[src/rtl/ubit_decoder_if.sv]
// Stream-in / result-out bundle for the unary decoder.
// The producer/consumer side uses master; the decoder uses slave.
interface ubit_decoder_if #(
  parameter int BITWIDTH = 8
);
  logic                iEn;
  logic                iClr;
  logic                iBit;
  logic                iReady;
  logic [BITWIDTH-1:0] oData;
  logic                oValid;
  logic                oSat;
  logic                oOvf;
  logic                oBusy;

  modport master (
    output iEn, iClr, iBit, iReady,
    input  oData, oValid, oSat, oOvf, oBusy
  );

  modport slave (
    input  iEn, iClr, iBit, iReady,
    output oData, oValid, oSat, oOvf, oBusy
  );
endinterface

[src/rtl/ubit_decoder.sv]
// Counts ones over a window of 2^BITWIDTH accepted unary bits and presents the
// saturated count through a one-entry valid/ready output register.
module ubit_decoder #(
  parameter int BITWIDTH = 8
) (
  input  logic          iClk,
  input  logic          iRst,
  ubit_decoder_if.slave bus
);

  typedef enum logic {
    IDLE  = 1'b0,
    ACCUM = 1'b1
  } state_t;

  state_t              stateReg, stateNext;
  logic [BITWIDTH-1:0] wCntReg, wCntNext;
  logic [BITWIDTH:0]   accReg, accNext;
  logic [BITWIDTH-1:0] dataReg, dataNext;
  logic                validReg, validNext;
  logic                satReg, satNext;
  logic                ovfReg, ovfNext;

  logic                accept;
  logic                complete;
  logic                transfer;
  logic [BITWIDTH:0]   total;

  always_comb begin
    accept   = bus.iEn && !bus.iClr;
    complete = accept && (wCntReg == {BITWIDTH{1'b1}});
    transfer = validReg && bus.iReady;
    total    = accReg + {{BITWIDTH{1'b0}}, bus.iBit};
  end

  always_comb begin
    stateNext = stateReg;
    wCntNext  = wCntReg;
    accNext   = accReg;
    dataNext  = dataReg;
    validNext = validReg;
    satNext   = satReg;
    ovfNext   = ovfReg;

    if (bus.iClr) begin
      // Abort drops the pending result but keeps the last data/sat visible.
      stateNext = IDLE;
      wCntNext  = '0;
      accNext   = '0;
      validNext = 1'b0;
      ovfNext   = 1'b0;
    end else if (complete) begin
      stateNext = IDLE;
      wCntNext  = '0;
      accNext   = '0;
      dataNext  = total[BITWIDTH] ? {BITWIDTH{1'b1}} : total[BITWIDTH-1:0];
      satNext   = total[BITWIDTH];
      validNext = 1'b1;
      // A same-cycle transfer consumes the old result, so only a stalled one is lost.
      if (validReg && !bus.iReady) begin
        ovfNext = 1'b1;
      end
    end else begin
      if (accept) begin
        stateNext = ACCUM;
        wCntNext  = wCntReg + BITWIDTH'(1);
        accNext   = total;
      end
      if (transfer) begin
        validNext = 1'b0;
      end
    end
  end

  always_ff @(posedge iClk) begin
    if (iRst) begin
      stateReg <= IDLE;
      wCntReg  <= '0;
      accReg   <= '0;
      dataReg  <= '0;
      validReg <= 1'b0;
      satReg   <= 1'b0;
      ovfReg   <= 1'b0;
    end else begin
      stateReg <= stateNext;
      wCntReg  <= wCntNext;
      accReg   <= accNext;
      dataReg  <= dataNext;
      validReg <= validNext;
      satReg   <= satNext;
      ovfReg   <= ovfNext;
    end
  end

  assign bus.oData  = dataReg;
  assign bus.oValid = validReg;
  assign bus.oSat   = satReg;
  assign bus.oOvf   = ovfReg;
  assign bus.oBusy  = (stateReg == ACCUM);

endmodule

[src/flat_wrapper.sv]
// flat-port wrapper written by rule: the top's interface ports become plain ports
module ubit_decoder_flat 
#(
  parameter int BITWIDTH = 8
)
  (iClk, iRst, bus_iEn, bus_iClr, bus_iBit, bus_iReady, bus_oData, bus_oValid, bus_oSat, bus_oOvf, bus_oBusy);
  ubit_decoder_if #(.BITWIDTH(BITWIDTH)) bus_i ();
  input  logic iClk;
  input  logic iRst;
  input wire logic [$bits(bus_i.iEn)-1:0] bus_iEn;
  input wire logic [$bits(bus_i.iClr)-1:0] bus_iClr;
  input wire logic [$bits(bus_i.iBit)-1:0] bus_iBit;
  input wire logic [$bits(bus_i.iReady)-1:0] bus_iReady;
  output wire logic [$bits(bus_i.oData)-1:0] bus_oData;
  output wire logic [$bits(bus_i.oValid)-1:0] bus_oValid;
  output wire logic [$bits(bus_i.oSat)-1:0] bus_oSat;
  output wire logic [$bits(bus_i.oOvf)-1:0] bus_oOvf;
  output wire logic [$bits(bus_i.oBusy)-1:0] bus_oBusy;
  assign bus_i.iEn = bus_iEn;
  assign bus_i.iClr = bus_iClr;
  assign bus_i.iBit = bus_iBit;
  assign bus_i.iReady = bus_iReady;
  assign bus_oData = bus_i.oData;
  assign bus_oValid = bus_i.oValid;
  assign bus_oSat = bus_i.oSat;
  assign bus_oOvf = bus_i.oOvf;
  assign bus_oBusy = bus_i.oBusy;
  ubit_decoder #(.BITWIDTH(BITWIDTH)) u_core (.iClk(iClk), .iRst(iRst), .bus(bus_i));
endmodule
[config.mk]
export PLATFORM = ihp-sg13g2
export DESIGN_NAME = ubit_decoder_flat
export DESIGN_NICKNAME = d
export VERILOG_FILES = /design/src/rtl/ubit_decoder_if.sv /design/src/rtl/ubit_decoder.sv /design/src/flat_wrapper.sv
export SDC_FILE = /design/constraint.sdc
export NUM_CORES = 1
export LEC_CHECK = 0
export BUFFER_PORTS_ARGS = -buffer_cell sg13g2_buf_2
export CORE_UTILIZATION = 40
export CTS_CLUSTER_DIAMETER = 50
export DETAILED_ROUTE_END_ITERATION = 8
export PLACE_DENSITY_LB_ADDON = 0.2
export SLEW_MARGIN = 20
export SYNTH_ARGS = -nofsm -noshare
export SYNTH_HDL_FRONTEND = slang
export SYNTH_SLANG_ARGS = --single-unit
export TNS_END_PERCENT = 10
[constraint.sdc]
create_clock -name iClk -period 3.2 [get_ports iClk]
set_input_delay 0 -clock iClk [delete_from_list [all_inputs] [get_ports iClk]]
set_output_delay 0 -clock iClk [all_outputs]
set_load 0.01 [all_outputs]
# After elaboration in Yosys (flattened, before gate mapping)
# Cells that the tools add are included.
# word_totals
ff_bits,29
latch_bits,0
mem_bits_rw,0
romBits,0
word_cells,25
memories,0
# op_classes
add_sub_neg,2
n_mul,0
div,0
order_cmp,0
n_eq_ne,1
shift,0
n_mux,3
bitwise,1
n_reduce_logical,11
# op_table
cell,n
$add A9 B1 Y9,1
$add A8 B1 Y8 const B,1
$eq A8 B8 Y1 const B,1
$mux W8,1
$logic_and A1 B1 Y1,4
$reduce_and A2 Y1,2
$reduce_or A3 Y1,1
$logic_not A1 Y1,2
$mux W1,2
$reduce_bool A2 Y1,1
$reduce_or A2 Y1,1
$not A1 Y1,1

# Logic depth before layout (Yosys ltp)
# Gate-level depths: netlist of run 1.
# depth
ltp_word,4
depth_mapped,6
mapped_depth_nobuf,4

# Worst setup path before layout of run 1
# Ideal clock, no wire load.
# synth_path
kind,flip-flop to flip-flop
start,register u_core.accReg[3]
end,register u_core.accReg[8]
setup_ps,133
arrival_time_ps,919
t_required_ps,3067
setup_slack_ps,2149
stages_incl_launch_ff,5
n_path_buf,0
cell_sequence,dfrbpq_1 -> nand3_1 -> nor4_2 -> xnor2_1 -> a21oi_1
# synth_via
elab_chain_len,1
# synth_lines
element,line_no,source
"start, declared",ubit_decoder.sv:18,"logic [BITWIDTH:0] accReg, accNext;"
"start signal, assigned",ubit_decoder.sv:87,accReg <= accNext;
$add A9 B1 Y9,ubit_decoder.sv:33,"total = accReg + {{BITWIDTH{1'b0}}, bus.iBit};"
# Every way passes these cells.
# A chain may end at the register's enable or synchronous reset.

# Final worst setup path of run 1
# layout_path
start,register u_core.wCntReg[3]
end,"register u_core.dataReg[2], in the netlist u_core.bus.oData[2]"
# layout_via
elab_chain_len,3
# layout_lines
element,line_no,source
"start, declared",ubit_decoder.sv:17,"logic [BITWIDTH-1:0] wCntReg, wCntNext;"
"start signal, assigned",ubit_decoder.sv:86,wCntReg <= wCntNext;
$eq A8 B8 Y1,ubit_decoder.sv:31,complete = accept && (wCntReg == {BITWIDTH{1'b1}});
$logic_and A1 B1 Y1,ubit_decoder.sv:31,
$reduce_and A2 Y1 (no line),n/a,
"end signal, assigned",ubit_decoder.sv:88,dataReg <= dataNext;
"end, declared",ubit_decoder.sv:19,"logic [BITWIDTH-1:0] dataReg, dataNext;"
# Every way passes these cells.

==> flow_summary.yaml, run 1 <==
setup_path:
  crit_slowest_cell: "nor4_1"
  arrival_ns: 1.50
  cp-startpoint: "u_core.wCntReg[3]$_SDFFE_PP0P_"
  r2r-end: "u_core.bus.oData[2]$_SDFFE_PP0P_"
  cp-end-kind: "flop"
  crit_chain: "nand4_1 -> nor4_1 -> buf_1 -> o21ai_1 -> a21oi_1"
  critical_path_class: "reg -> reg"
  crit_end: "u_core.bus.oData[2]$_SDFFE_PP0P_"
  startpoint_type: "flop"
  reg2reg_from: "u_core.wCntReg[3]$_SDFFE_PP0P_"
  slowest_delay_ns: 0.47
  required_ns: 3.30
  critPathMaxFanout: 6
  ff2ff_path_depth: 5
  ff2ff_setup_slack_ns: 1.79
final_layout:
  multiInputGateArea_um2: 1110
  syn_to_final_growth_pct: 20.4
  drive_gt1_share_pct: 12.4
  seq_area_um2: 1420
  final_cell_count_no_fill: 217
  fin_area_um2: 3180
  nets: 222
  antennaDiodeCount: 0
  fill_cells: 399
sta:
  finalCritPeriodShare_pct: 44.0
  fin_crit_ns: 1.41
  report.final.slew_viol_count: 0
  slew_headroom_pct: 79.5
  skew_ns: 0.00331
  drv_fanout: 0
  final-hold-violation-count: 0
  max_freq_mhz: 711
  timing.setup.tns_ns: 0
  fin_ws_ns: 1.79
  setup_viol: 0
  grt_setup_unrepaired: "no"
  tightest_slew_ns: 0.514
floorplanning:
  start_util_pct: 41.2
  num_rows: 21
  die_h_um: 116
  die-area_um2: 13500
  dieWidth_um: 116
  taps: 0
  pin_count: 18
  core-area_um2: 6400
detailed_routing:
  antenna_left: 0
  metal3WireLength_mm: 1.85
  detail_route.wl_per_cell_um: 19.1
  route.detailed.drc: 0
  avgViaCountPerCell: 5.35
  vias: 1162
  metal2_length_mm: 2.28
  drtPass1Iterations: 3
  metal4_length_um: 25
  maxUsedRoutingLayer: "Metal4"
  drt_iter0_drc: 45
  drt_wl_total_mm: 4.15
clock_network:
  cts_num_sinks: 29
  htree_levels: 3
  cts_buffer_depth: 2
  cts_tree: "done"
  cts_setup_buffers: 0
  clock_latency_ns: 0.22
  cts_buffers: 9
  cts-root-buf: "buf_4"
  clk_pin_slew_ns: 0.04
synthesis:
  synth.most_common_cell: "dfrbpq_1"
  ys_ff_latch: 29
  synth_area_um2: 2640
  avgSynthCellArea_um2: 16.8
  netlist.area_leader.share_pct: 53.8
  synth_top_area_cell: "dfrbpq_1"
  ys_warn_count: 1
  synthCells: 157
  yosys-top-cells-count: "29 x dfrbpq_1, 20 x a21oi_1, 20 x nor2_1"
  synth_area_leaders: "dfrbpq_1 54%, a21oi_1 6.9%, xnor2_1 6.0%"
  ys_types: 24
  ys_seq_area_share_pct: 53.8
  synth_ff_type: "dfrbpq_1"
outcome:
  status: "finished, final reports clean"
placed_design:
  pre_cts_ws_ns: 1.83
  dpl.cell_count: 203
  dpl.hpwl_mm: 3.16
  place.gp.congestion: 0.472
  port_buffers: 17
  place_area_um2: 3000
grt:
  grt_pass1_wl_mm: 6.80
  grt_max_degree: 9
  antenna_found_initial: 0
  grt_pass1_vias: 1180
  track_usage_pct: 4.67
  overflow: 0
power:
  powerDensity_nw_per_um2: 222
  leakagePower_uw: 0.209
  worst_ir_drop_vdd_v: 0.00108
flow_run:
  max_cap_violations: 0
min_path:
  hp-class: "in -> reg"
-- critical path, delay by kind of cell, from the launching register on --
family	cells	cell delay, ns
AO/OA/AOI/OAI	2	0.15
buffers and inverters	1	0.23
flip-flops	1	0.21
AND/OR/NAND/NOR	2	0.69
-- kinds of logic (layout without fill, tap and decap cells) --
kind of cell	count (synthesis)	after routing	synth area share, %
other	1	29	0.275
buffers and inverters	15	47	3.78
AO/OA/AOI/OAI	34	34	11.8
XOR/XNOR	16	16	8.80
AND/OR/NAND/NOR	62	62	21.5
flip-flops	29	29	53.8
-- final cells by class --
type                            count  area share (%)
Clock buffer                        9            4.11
Clock inverter                      3           0.514
Inverter                            8            1.37
Multi-Input combinational cell    112            35.0
Sequential cell                    29            44.7
Tie cell                           29            6.62
Timing Repair Buffer               27            7.71
-- routing by layer --
metal / up-vias / track usage [%]
Metal5: - / 0
Metal4: 0 / 0
Metal3: 8 / 7.26
Metal2: 507 / 12.0
Metal1: 647 / -
-- where the power goes --
part	internal [uW]	switching, uW
registers	492	1.05
logic	7.07	13.2
clock network	105	85.9
total	605	100
-- flip-flops by register name, indices dropped and copies added, names as in the netlist --
| register | flops |
|---|---|
| u_core.bus.oData | 8 |
| u_core.bus.oSat | 1 |
| u_core.wCntReg | 8 |
| u_core.bus.oOvf | 1 |
| u_core.accReg | 9 |
| u_core.bus.oBusy | 1 |
| u_core.bus.oValid | 1 |
-- what timing repair did --
| item | CTS | global route |
|---|---|---|
| endpoints found under the hold margin | 2 | 0 |
| endpoints found under the setup margin | 0 | 0 |
| hold buffers | 2 | 0 |
| gates resized for setup | 0 | 0 |
-- worst min-delay path by stage --
| stage | end | slack [ns] | cells past startpoint | start |
|---|---|---|---|---|
| 2_1_floorplan | u_core.bus.oValid$_SDFFE_PP0P_ | 0.15 | 2 | bus_iReady |
| 3_3_place_gp | u_core.bus.oData[0]$_SDFFE_PP0P_ | 0.21 | 4 | iRst |
| 3_5_place_dp | u_core.bus.oData[0]$_SDFFE_PP0P_ | 0.20 | 4 | iRst |
| 4_1_cts | u_core.accReg[8]$_SDFFE_PP0P_ | 0.05 | 3 | bus_iClr |
| 5_1_grt | u_core.bus.oBusy$_SDFFE_PP0P_ | 0.04 | 3 | bus_iEn |
| 6_report | u_core.accReg[8]$_SDFFE_PP0P_ | 0.05 | 3 | bus_iClr |
-- placed cells by master (no fill, tap or decap), types with 3 or more instances in the layout --
cell type,count
xor2_1,5
tiehi,29
buf_2,17
nand2_1,6
inv_1,11
buf_4,9
xnor2_1,11
or2_1,4
a21oi_1,20
nor4_1,3
nand3_1,4
dfrbpq_1,29
buf_1,8
nor3_1,6
nand4_1,4
nor2_1,20
nand2b_1,5
o21ai_1,13
or3_1,3
-- through the flow --
stage | power, uW | util [%] | hold WS (ns)
global route | 732 | 49.7 | 0.0447
CTS | 712 | 49.7 | 0.0463
detailed placement | 517 | 46.9 | 0.202
floorplan | 511 | - | 0.154
global placement | 517 | 46.9 | 0.211
finish | 705 | 49.7 | 0.0534
(Power assumes the default switching activity.)
==> run 2: changes to the inputs <==
==> constraint.sdc (replaced) <==
create_clock -name iClk -period 1.2 [get_ports iClk]
set_input_delay 0 -clock iClk [delete_from_list [all_inputs] [get_ports iClk]]
set_output_delay 0 -clock iClk [all_outputs]
set_load 0.01 [all_outputs]
==> run 2 against run 1 <==
Effect of this change: clock-buffer cell count unchanged; fmax up 26%; sequential share of layout area down 1.4 points; critical path depth up 2; first-iteration DRC count up 8.9%; worst hold slack worse by 0.037 ns; flip-flop and latch count unchanged; combinational power rose to 2.8 times the previous value; worst setup slack worse by 1.7 ns; utilization up 1.6 points; critical endpoint is now u_core.bus.oData[6]$_SDFFE_PP0P_.
==> flow_summary.yaml, run 2 (synthesis results as in run 1) <==
final_layout:
  multiInputGateArea_um2: 1120
  top_register: "u_core.accReg"
  final_cell_count_no_fill: 229
  fill_cells: 394
  antennaDiodeCount: 0
  mostFrequentLayoutCells: "29 x dfrbpq_1, 29 x tiehi, 21 x buf_2"
  drive_gt1_share_pct: 14.4
  seq_area_um2: 1420
  syn_to_final_growth_pct: 24.3
  nets: 234
  largest_reg_flops: 9
setup_path:
  cp-end-kind: "flop"
  critical_path_class: "reg -> reg"
  required_ns: 1.29
  arrival_ns: 1.20
  critPathMaxFanout: 8
  startpoint_type: "flop"
sta:
  setup_viol: 0
  skew_ns: 0.00739
  fin_crit_ns: 1.12
  report.final.slew_viol_count: 0
  finalCritPeriodShare_pct: 93.0
  max_freq_mhz: 897
  timing.setup.tns_ns: 0
  fin_ws_ns: 0.0846
  drv_fanout: 0
  final-hold-violation-count: 0
  tightest_slew_ns: 0.201
  slew_headroom_pct: 92.0
detailed_routing:
  antenna_left: 0
  vias: 1203
  detail_route.wl_per_cell_um: 18.3
  drtPass1Iterations: 4
  metal4_length_um: 89
  drt_iter0_drc: 49
  route.detailed.drc: 0
  avgViaCountPerCell: 5.25
  metal2_length_mm: 2.18
  drt_wl_total_mm: 4.19
  metal3WireLength_mm: 1.92
clock_network:
  cts_buffer_depth: 2
  clock_latency_ns: 0.22
  cts-root-buf: "buf_4"
  cts_num_sinks: 29
  cts_tree: "done"
  clk_pin_slew_ns: 0.04
  cts_buffers: 9
  htree_levels: 3
floorplanning:
  die_h_um: 116
  die-area_um2: 13500
  taps: 0
  pin_count: 18
  start_util_pct: 41.2
  num_rows: 21
  core-area_um2: 6400
  dieWidth_um: 116
placed_design:
  port_buffers: 17
  pre_cts_ws_ns: 0.0762
  place.gp.congestion: 0.471
  dpl.hpwl_mm: 3.16
  dpl.cell_count: 213
grt:
  overflow: 0
  grt_pass1_vias: 1245
  antenna_found_initial: 0
  grt_max_degree: 9
  track_usage_pct: 4.70
  grt_pass1_wl_mm: 6.90
min_path:
  hp-class: "in -> reg"
flow_run:
  max_cap_violations: 0
outcome:
  status: "finished, final reports clean"
power:
  leakagePower_uw: 0.203
  worst_ir_drop_vdd_v: 0.00391
  powerDensity_nw_per_um2: 575
-- run 2: changes by cell type in the layout (fill, tap and decap cells not counted) --
cell,change
buf_1,+8
buf_2,+4
buf_4,+1
dlygate4sd3_1,-1
nor4_1,-1
nor4_2,+1
-- run 2: path summary, 6_finish.rpt --
path / startpoint / to / slack (ns) / depth (start not counted)
worst max-delay path: u_core.wCntReg[2]$_SDFFE_PP0P_ / u_core.bus.oData[6]$_SDFFE_PP0P_ / 0.08 / 7
worst min-delay path: bus_iReady / u_core.bus.oValid$_SDFFE_PP0P_ / 0.02 / 3
worst max register to register: u_core.wCntReg[2]$_SDFFE_PP0P_ / u_core.bus.oData[6]$_SDFFE_PP0P_ / 0.08 / 7
worst min register to register: u_core.bus.oBusy$_SDFFE_PP0P_ / u_core.bus.oBusy$_SDFFE_PP0P_ / 0.30 / 2
-- run 2: power by group --
group | total (uW) | switching (uW) | internal, uW
clock | 518 | 237 | 281
sequential | 1310 | 2.11 | 1310
combinational | 56.4 | 37.2 | 19.2
total | 1890 | 276 | 1610
-- run 2: layout make-up --
type                            instances  share of cell area (%)
Multi-Input combinational cell        112                    34.2
Clock inverter                          3                   0.498
Sequential cell                        29                    43.3
Clock buffer                            9                    3.98
Tie cell                               29                    6.41
Timing Repair Buffer                   39                    10.3
Inverter                                8                    1.33
-- run 2: timing repair --
item / CTS / global route
setup buffers: 0 / 3
hold endpoints to repair: 1 / 0
setup endpoints to repair: 0 / 9
hold buffers: 1 / 0
gates resized for setup: 0 / 2
-- run 2: per-stage QoR --
stage / instance area [um2] / utilization [%] / hold slack [ns] / total power [uW]
final: 3280 / 51.3 / 0.0165 / 1890
after global routing: 3280 / 51.3 / 0.00913 / 1950
after CTS: 3250 / 50.7 / 0.00717 / 1900
after detailed placement: 3080 / 48.2 / 0.211 / 1380
after global placement: 3080 / 48.2 / 0.208 / 1380
after floorplan: 2840 / - / 0.154 / 1360
-- run 2: metal layers --
| layer | up-vias | global-route usage, % | part of all wire [%] |
|---|---|---|---|
| Metal1 | 669 | - | - |
| Metal2 | 518 | 11.8 | 52 |
| Metal3 | 16 | 7.54 | 46 |
| Metal4 | 0 | 0 | 2.1 |
| Metal5 | - | 0 | 0 |
-- run 2: worst max-delay path: stages, from the launching register on --
cell and delay, ns:
dfrbpq_1 0.22, nand4_1 0.15, buf_1 0.12, nor4_2 0.09, buf_2 0.13, buf_2 0.13, o21ai_1 0.07, a21oi_1 0.08
==> run 3: changes to the inputs <==
--- a/config.mk
+++ b/config.mk
@@ -5,6 +5,7 @@
 export SDC_FILE = /design/constraint.sdc
 export NUM_CORES = 1
 export LEC_CHECK = 0
+export ABC_AREA = 1
 export BUFFER_PORTS_ARGS = -buffer_cell sg13g2_buf_2
 export CORE_UTILIZATION = 40
 export CTS_CLUSTER_DIAMETER = 50
==> run 3 against run 2 <==
Effect of this change: register-to-register slack lost 0.11 ns; sequential power is essentially flat; global-route usage shrank 0.24 points; sequential share of layout area shrank 0.61 points; utilization grew 0.43 points; the run now ends with setup timing unresolved; clock-buffer cell count is the same.
==> flow_summary.yaml, run 3 <==
detailed_routing:
  vias: 1178
  route.detailed.drc: 0
  drt_wl_total_mm: 3.91
  drtPass1Iterations: 4
  drt_iter0_drc: 22
  avgViaCountPerCell: 4.77
  antenna_left: 0
  detail_route.wl_per_cell_um: 15.8
clock_network:
  clk_pin_slew_ns: 0.04
  cts_buffers: 9
  cts_buffer_depth: 2
  htree_levels: 3
  cts-root-buf: "buf_4"
  cts_tree: "done"
  cts_num_sinks: 29
  clock_latency_ns: 0.22
floorplanning:
  core-area_um2: 6440
  start_util_pct: 41.1
  taps: 0
  die_h_um: 116
  num_rows: 21
  pin_count: 18
  dieWidth_um: 116
  die-area_um2: 13500
outcome:
  violations: "setup timing"
  status: "complete, but fails checks"
sta:
  final-hold-violation-count: 0
  grt_setup_unrepaired: "yes"
  fin_ws_ns: -0.0289
  finalCritPeriodShare_pct: 102
  skew_ns: 0.00344
  report.final.slew_viol_count: 0
  tightest_slew_ns: 0.176
  drv_fanout: 0
  slew_headroom_pct: 93.0
  fin_crit_ns: 1.23
  max_freq_mhz: 814
  setup_viol: 8
setup_path:
  slowest_delay_ns: 0.18
  cp-end-kind: "flop"
  required_ns: 1.30
  startpoint_type: "flop"
  critPathMaxFanout: 8
  cp_common_cell: "nand3_1"
  crit_slowest_cell: "dfrbpq_1"
  crit_chain: "nand3_1 -> nor3_2 -> nand3_1 -> nor2b_2 -> nand3_1 -> buf_4 -> a21oi_1 -> nor2b_1"
  critical_path_class: "reg -> reg"
  cp-startpoint: "u_core.wCntReg[0]$_SDFFE_PP0P_"
  reg2reg_from: "u_core.wCntReg[0]$_SDFFE_PP0P_"
  arrival_ns: 1.33
final_layout:
  final_cell_count_no_fill: 247
  syn_to_final_growth_pct: 25.7
  final_util_pct: 51.7
  nets: 252
  drive_gt1_share_pct: 19.4
  fill_cells: 386
  largest_reg_flops: 9
  mostFrequentLayoutCells: "29 x dfrbpq_1, 29 x tiehi, 27 x inv_1"
  top_register: "u_core.accReg"
  antennaDiodeCount: 0
  fin_area_um2: 3330
synthesis:
  synthCells: 172
  netlist.area_leader.share_pct: 53.6
  synth.most_common_cell: "dfrbpq_1"
  ys_warn_count: 1
  ys_types: 24
  synth_ff_type: "dfrbpq_1"
  synth_area_leaders: "dfrbpq_1 54%, nor2_1 7.1%, a21oi_1 6.2%"
  avgSynthCellArea_um2: 15.4
  synth_top_area_cell: "dfrbpq_1"
  ys_ff_latch: 29
  yosys-top-cells-count: "29 x dfrbpq_1, 26 x nor2_1, 25 x inv_1"
  synth_area_um2: 2650
  ys_seq_area_share_pct: 53.6
power:
  switchingPower_uw: 273
  switching_share_pct: 14.5
  seqPwrFrac_pct: 69.8
  internal_power_uw: 1610
  p_comb_share_pct: 2.9
  worst_ir_drop_vdd_v: 0.0116
  power_frac_clock_pct: 27.3
  leakagePower_uw: 0.206
  powerDensity_nw_per_um2: 566
grt:
  grt_pass1_wl_mm: 6.51
  grt_max_degree: 9
  use_metal4_pct: 0
  grtUsagemetal3_pct: 7.65
  overflow: 0
  use_metal2_pct: 10.5
  antenna_found_initial: 0
  track_usage_pct: 4.45
  grt_pass1_vias: 1236
  busiest_layer: "Metal2"
flow_run:
  max_cap_violations: 0
min_path:
  min_from: "iRst"
  hp-class: "in -> reg"
placed_design:
  dpl.cell_count: 229
  dpl.hpwl_mm: 3.08
  place.gp.congestion: 0.472
  place_area_um2: 3080
  port_buffers: 17
## run 3: cell types whose count changed in the layout (fill, tap and decap cells not counted), sizes merged, moves of 5 or more
cell	change
nand3	+5
nor2	+6
xnor2	-7
nor2b	+9
nor3	+11
o21ai	-10
nand2	+11
inv	+18
nand2b	-5
## run 3: critical path, delay by kind of cell (launching register included)
kind / cells / cell delay, ns
buffers and inverters: 1 / 0.14
DFF: 1 / 0.18
AOI/OAI and AO/OA: 1 / 0.08
and+or+nand+nor: 6 / 0.71
## run 3: cells by family after synthesis
kind of cell | count (synthesis) | share of synthesized area (%)
AO/OA/AOI/OAI | 22 | 7.74
AND/OR/NAND/NOR | 83 | 27.2
XOR/XNOR | 6 | 3.29
other | 1 | 0.274
flip-flops | 29 | 53.6
buffers and inverters | 31 | 7.88
## run 3: repair_timing
item	4_1_cts	5_1_grt
pin swaps	1	5
gates resized for setup	0	11
hold buffers	1	0
setup endpoints to repair	7	13
endpoints found under the hold margin	2	0
setup buffers	3	2
## run 3: per-layer routing
layer / vias to the layer above / wire length [um]
Metal4: 0 / 17
Metal1: 687 / -
Metal2: 485 / 2060
Metal3: 6 / 1840
Metal5: - / 0
## run 3: power groups by stage
stage | registers, uW | logic [uW] | clock network (uW)
floorplan | 1330 | 32.7 | 0
global placement | 1330 | 51.5 | 0
global route | 1310 | 63.1 | 569
finish | 1310 | 55.3 | 514
detailed placement | 1330 | 51.5 | 0
CTS | 1310 | 53.6 | 525
## run 3: final timing paths
kind / slack (ns) / end / depth (start not counted)
hold reg to reg: 0.28 / u_core.bus.oOvf$_SDFFE_PP0P_ / 2
setup reg to reg: -0.03 / u_core.bus.oData[2]$_SDFFE_PP0P_ / 8
hold / removal: 0.01 / u_core.wCntReg[6]$_SDFFE_PP0P_ / 4
setup / recovery: -0.03 / u_core.bus.oData[2]$_SDFFE_PP0P_ / 8
## run 3: cell type report
| class | count | area [um2] | area share [%] |
|---|---|---|---|
| Clock buffer | 9 | 131 | 3.92 |
| Clock inverter | 3 | 16.3 | 0.490 |
| Inverter | 26 | 152 | 4.58 |
| Multi-Input combinational cell | 111 | 1050 | 31.5 |
| Sequential cell | 29 | 1420 | 42.7 |
| Tie cell | 29 | 210 | 6.32 |
| Timing Repair Buffer | 40 | 350 | 10.5 |
## run 3: per-stage QoR
step                      power [uW]  setup TNS (ns)  setup WS [ns]  hold WS [ns]
after floorplan                 1360               0         0.0320         0.139
after global placement          1380               0         0.0155         0.230
after detailed placement        1380          -0.193        -0.0418         0.230
after CTS                       1890         -0.0405        -0.0212       0.00458
after global routing            1950           -1.61         -0.152       0.00557
final                           1880          -0.109        -0.0289       0.00978
